## config.mk

```make
export PLATFORM = asap7
export DESIGN_NAME = bus_xfer_ctrl
export DESIGN_NICKNAME = d
export VERILOG_FILES = /design/src/rtl/bus_xfer_ctrl.sv
export SDC_FILE = /design/constraint.sdc
export NUM_CORES = 1
export LEC_CHECK = 0
export BUFFER_PORTS_ARGS = -buffer_cell BUFx2_ASAP7_75t_R
export CORE_MARGIN = 1
export CORE_UTILIZATION = 50
export CORNER = BC
export DETAILED_ROUTE_END_ITERATION = 7
export PLACE_DENSITY_LB_ADDON = 0.12
export REMOVE_ABC_BUFFERS = 1
export SLEW_MARGIN = 30
export SYNTH_ARGS = -nofsm -noshare
export SYNTH_HDL_FRONTEND = slang
export SYNTH_SLANG_ARGS = --single-unit
```

## constraint.sdc

```tcl
# times in ps, capacitances in fF
create_clock -name clk -period 600 [get_ports clk]
set_input_delay 30 -clock clk [delete_from_list [all_inputs] [get_ports clk]]
set_output_delay 30 -clock clk [all_outputs]
set_load 0.5 [all_outputs]
```

## src/rtl/bus_xfer_ctrl.sv

```systemverilog
// rtl/bus_xfer_ctrl.sv - registered N-source datapath bus with handshake-driven transfer sequencer
// Accept samples the selected source once; DRIVE holds it, COMMIT strobes the destination.
module bus_xfer_ctrl #(
    parameter int DATA_W     = 16,
    parameter int NUM_SRC    = 10,
    parameter int SEL_W      = 4,
    parameter int NUM_DST    = 8,
    parameter int NARROW_IDX = 9,
    parameter int NARROW_W   = 8
) (
    input  logic                        clk,
    input  logic                        rst,
    input  logic [NUM_SRC*DATA_W-1:0]   src_flat,
    input  logic                        req_valid,
    output logic                        req_ready,
    input  logic [SEL_W-1:0]            rd_sel,
    input  logic [SEL_W-1:0]            wr_sel,
    output logic [DATA_W-1:0]           bus_out,
    output logic [NUM_DST-1:0]          wr_en,
    output logic                        xfer_done,
    output logic                        err_sel,
    output logic [15:0]                 xfer_count
);

    typedef enum logic [1:0] {
        S_IDLE   = 2'd0,
        S_DRIVE  = 2'd1,
        S_COMMIT = 2'd2
    } state_t;

    localparam logic [DATA_W-1:0] NARROW_MASK = DATA_W'({NARROW_W{1'b1}});

    state_t              state_q, state_d;
    logic [DATA_W-1:0]   bus_q, bus_d;
    logic [SEL_W-1:0]    wr_sel_q, wr_sel_d;
    logic [NUM_DST-1:0]  wr_en_q, wr_en_d;
    logic                done_q, done_d;
    logic                err_q, err_d;
    logic [15:0]         count_q, count_d;

    logic [DATA_W-1:0]   mux_val;
    logic [NUM_DST-1:0]  wr_onehot;
    logic                rd_illegal;
    logic                wr_illegal;

    // Codes 0 and above NUM_SRC fall through to zero, so an illegal read needs no extra gating.
    always_comb begin
        mux_val = '0;
        for (int k = 1; k <= NUM_SRC; k++) begin
            if (rd_sel == SEL_W'(k)) begin
                if (k == NARROW_IDX) begin
                    mux_val = src_flat[(k-1)*DATA_W +: DATA_W] & NARROW_MASK;
                end else begin
                    mux_val = src_flat[(k-1)*DATA_W +: DATA_W];
                end
            end
        end
    end

    // An illegal captured wr_sel matches no bit, which suppresses the strobe.
    always_comb begin
        wr_onehot = '0;
        for (int d = 1; d <= NUM_DST; d++) begin
            if (wr_sel_q == SEL_W'(d)) begin
                wr_onehot[d-1] = 1'b1;
            end
        end
    end

    assign rd_illegal = (rd_sel > SEL_W'(NUM_SRC));
    assign wr_illegal = (wr_sel > SEL_W'(NUM_DST));

    always_comb begin
        state_d  = state_q;
        bus_d    = bus_q;
        wr_sel_d = wr_sel_q;
        wr_en_d  = '0;
        done_d   = 1'b0;
        err_d    = 1'b0;
        count_d  = count_q;
        case (state_q)
            S_IDLE: begin
                if (req_valid) begin
                    bus_d    = mux_val;
                    wr_sel_d = wr_sel;
                    err_d    = rd_illegal | wr_illegal;
                    state_d  = S_DRIVE;
                end
            end
            S_DRIVE: begin
                wr_en_d = wr_onehot;
                state_d = S_COMMIT;
            end
            S_COMMIT: begin
                done_d  = 1'b1;
                count_d = count_q + 16'd1;
                state_d = S_IDLE;
            end
            default: begin
                state_d = S_IDLE;
            end
        endcase
    end

    always_ff @(posedge clk or posedge rst) begin
        if (rst) begin
            state_q  <= S_IDLE;
            bus_q    <= '0;
            wr_sel_q <= '0;
            wr_en_q  <= '0;
            done_q   <= 1'b0;
            err_q    <= 1'b0;
            count_q  <= '0;
        end else begin
            state_q  <= state_d;
            bus_q    <= bus_d;
            wr_sel_q <= wr_sel_d;
            wr_en_q  <= wr_en_d;
            done_q   <= done_d;
            err_q    <= err_d;
            count_q  <= count_d;
        end
    end

    wire unused_ok = &{1'b0, state_q == S_COMMIT};

    assign xfer_count = count_q;
    assign req_ready  = (state_q == S_IDLE);
    assign bus_out    = bus_q;
    assign wr_en      = wr_en_q;
    assign xfer_done  = done_q;
    assign err_sel    = err_q;

endmodule

```

==> results.txt <==
Combined buffer and inverter count along the critical path: 1
NetSw: 0.121 mW
Comb pwr share: 43.3%
Net count, final: 785
Standard-cell rows: 36
Y dimension of the die: 11.9 um
Maximum number of pins on one net before global-route repair: 49
Type of the most critical hold path: input pin to register
Sequential-to-total area share from yosys stat: 36.9%
Status: finished, final reports clean
Sum of overflow across all layers after global routing: 0
Worst path arrival time: 324 ps
Final period util: 46.8%
Overall die area: 142 um^2
H-tree levels: 2
Number of top-level pins: 214
Critical Setup Path Class: register to register
Slew at the pin with the worst max-slew slack: 135 ps
Top delay family on crit path: simple AND/OR/NAND/NOR gates
Share of power burned in the clock network: 17.1%
Setup WS pre-CTS: 323 ps
Final core area utilization: 70.4%
Static leakage power: 35.0 nW
WL final: 1540 um
Remaining number of nets flagged by the antenna check after routing: 0
Internal power: 0.223 mW
Worst-case headroom to the max-slew limit: 57.7%
Global-route wire length before repair: 2340 um
Number of synthesis warnings: 1
Skew-Pair Late Insertion Delay: 43 ps
Portion of total power attributed to sequential cells: 39.6%
Quantity of I/O buffers inserted on ports: 205
Area growth syn-to-layout: 37.1%
CP cell instances: AND2x2 -> NAND2x1 -> INVx1 -> OR2x2 -> OA31x2
Total of flip-flops plus latches after synthesis: 48
Setup repair after global routing missed its margin: false
Power density relative to cell area: 5090 mW/mm^2
Avg WL per Cell: 2.24 um
Die span in x: 11.9 um
Number of post-CTS setup repair buffers: 0
Switching share of power: 35.2%
Setup slack of the critical path after layout: 319 ps
CTS buffer count: 5
Initial core utilization: 51.3%
Final setup violation count: 0
Number of slew-limit violations in the final report: 0
Clock sink count: 48
Library cell with the largest summed area after synthesis: DFFASRHQNx1
Maximum vdd ir drop: 2.29 mV
Count of different cell masters after synthesis: 32
Number of design rule violations left after detail routing: 0
Fraction of post-synthesis cell area in the top cell type by area: 36.9%
Max Buffers Root-to-Sink: 2
Critical Path Source Type: register
Root cell of the clock tree: BUFx2
Synth Instances: 374
Number of gates resized after CTS: 0
Hold Violations, Final: 0
Core Footprint: 96.1 um^2
Routed vias/inst: 7.20
Via count of the first global-routing pass: 4,874
Placer Congestion: 0.590
Worst EP required: 643 ps
Synthesized cell area: 49.3 um^2
Overall Global Routing Usage: 13.2%
Setup Total Neg Slack: 0 ps
Detailed Place HPWL: 1210 um
Avg Synthesized Cell Area: 0.132 um^2
Critical path's slowest cell: INVx1
Main area contributors after synthesis: DFFASRHQNx1, AO32x1, AO21x1
Filler Cells Inserted: 560
Iteration-0 DRC count of the detailed router: 122
Setup clock skew after layout: 4.73 ps
Delay contributed by the slowest stage of the critical path: 79 ps
Clock input transition at the sequential cells of the worst setup and hold paths: 35 ps
Final min period: 281 ps
Ratio of cells with drive above 1 in the final layout: 51.2%
Diode count: 0
Setup crit end kind: register
Clock tree from TritonCTS: built
First-pass DRT Iterations: 4
Max-cap viol count: 0
Crit path max fanout: 22
Total number of vias: 4,945
Maximum frequency from static timing analysis: 3560 MHz
registers in the layout (all words and copies together), names as in the netlist:
signal and count:
wr_en 8, err_sel 1, state_q 2, bus_out 16
wr_sel_q 4, xfer_count 16, xfer_done 1
power by group through the flow:
stage	Sequential (mW)	Combinational, mW	Clock [mW]
finish	0.136	0.149	0.0588
floorplan	0.138	0.0884	0
global route	0.138	0.156	0.0623
CTS	0.137	0.149	0.0595
global placement	0.139	0.146	0
detailed placement	0.140	0.148	0
synth_stat cells:
cell,number
OA31x2,2
AO221x1,7
BUFx2,21
OA22x2,12
DFFASRHQNx1,48
INVx1,54
NAND2x1,5
AO33x2,4
OR2x4,1
OA221x2,1
OR4x1,8
AND3x1,26
OR5x2,1
OA211x2,4
AO22x1,5
OA21x2,16
AO211x2,1
AO32x1,35
OR3x2,1
NOR2x1,6
AND4x1,12
OAI21x1,2
AO21x1,30
OR3x1,10
TIEHIx1,1
AND2x2,28
BUFx3,3
XNOR2x1,1
OR5x1,3
AO222x2,3
XNOR2x2,13
OR2x2,10
tightest hold or removal path: stages:
cell	delay (ps)
BUFx2	10
BUFx2	13
OA21x2	16
final timing paths:
path	from	to	slack, ps	cells past startpoint
min in group asynchronous	rst	xfer_count[3]$_DFFE_PP0P_	12	3
max in group asynchronous	rst	wr_en[0]$_DFF_PP0_	555	3
worst max-delay path	state_q[1]$_DFFE_PP0P_	bus_out[0]$_DFFE_PP0P_	319	5
worst min-delay path	wr_sel[3]	wr_sel_q[3]$_DFFE_PP0P_	10	3
worst max register to register	state_q[1]$_DFFE_PP0P_	bus_out[0]$_DFFE_PP0P_	319	5
worst min register to register	xfer_count[11]$_DFFE_PP0P_	xfer_count[11]$_DFFE_PP0P_	47	2
what timing repair did:
item | CTS | global route
hold buffers | 4 | 0
setup endpoints to repair | 0 | 0
hold endpoints to repair | 4 | 0
through the flow:
step	hold slack, ps	power [mW]	std cells	cell area, um^2
global placement	45.8	0.285	675	66.7
detailed placement	46.8	0.287	675	66.7
CTS	10.1	0.345	687	67.6
global route	7.67	0.356	687	67.6
floorplan	34.9	0.226	397	49.6
finish	10.1	0.344	687	67.6
cells in the final DEF, fill, tap and decap left out, types with 5 or more instances in the layout:
master,instances
AO32x1,35
OA22x2,12
OA21x2,16
AND3x1,26
OR3x1,10
AO22x1,5
OR2x2,10
XNOR2x2,13
AO221x1,7
INVx1,54
AO21x1,30
DFFASRHQNx1,48
AND2x2,28
NOR2x1,6
BUFx2,214
NAND2x1,5
AND4x1,12
OR4x1,8
TIEHIx1,48
metal layers:
metal | share of wire [%] | GRT usage [%] | vias to the layer above | routed length (um)
M7 | 0 | 0 | - | 0
M3 | 46 | 26.4 | 524 | 709
M5 | 8.4 | 5.90 | 0 | 129
M6 | 0 | 0 | 0 | 0
M2 | 28 | 25.4 | 2491 | 427
M1 | - | - | 1815 | -
M4 | 18 | 7.19 | 115 | 269
logic make-up after synthesis:
kind of cell    share of synthesized area (%)
xor+xnor                                 4.58
buf+inv                                  8.43
other cells                            0.0887
compound gates                           29.4
simple gates                             20.6
flops                                    36.9
layout make-up:
class                   count  area [um^2]  area share [%]
multi-input cells         247         26.9            39.8
well taps                  72         2.10            3.10
clock buffers               5        0.365           0.539
flip-flops and latches     48         18.2            26.9
repair buffers            210         15.3            22.7
inverters                  54         2.36            3.49
clock inverters             3        0.262           0.388
tie cells                  48         2.10            3.10
(Power assumes the default switching activity.)
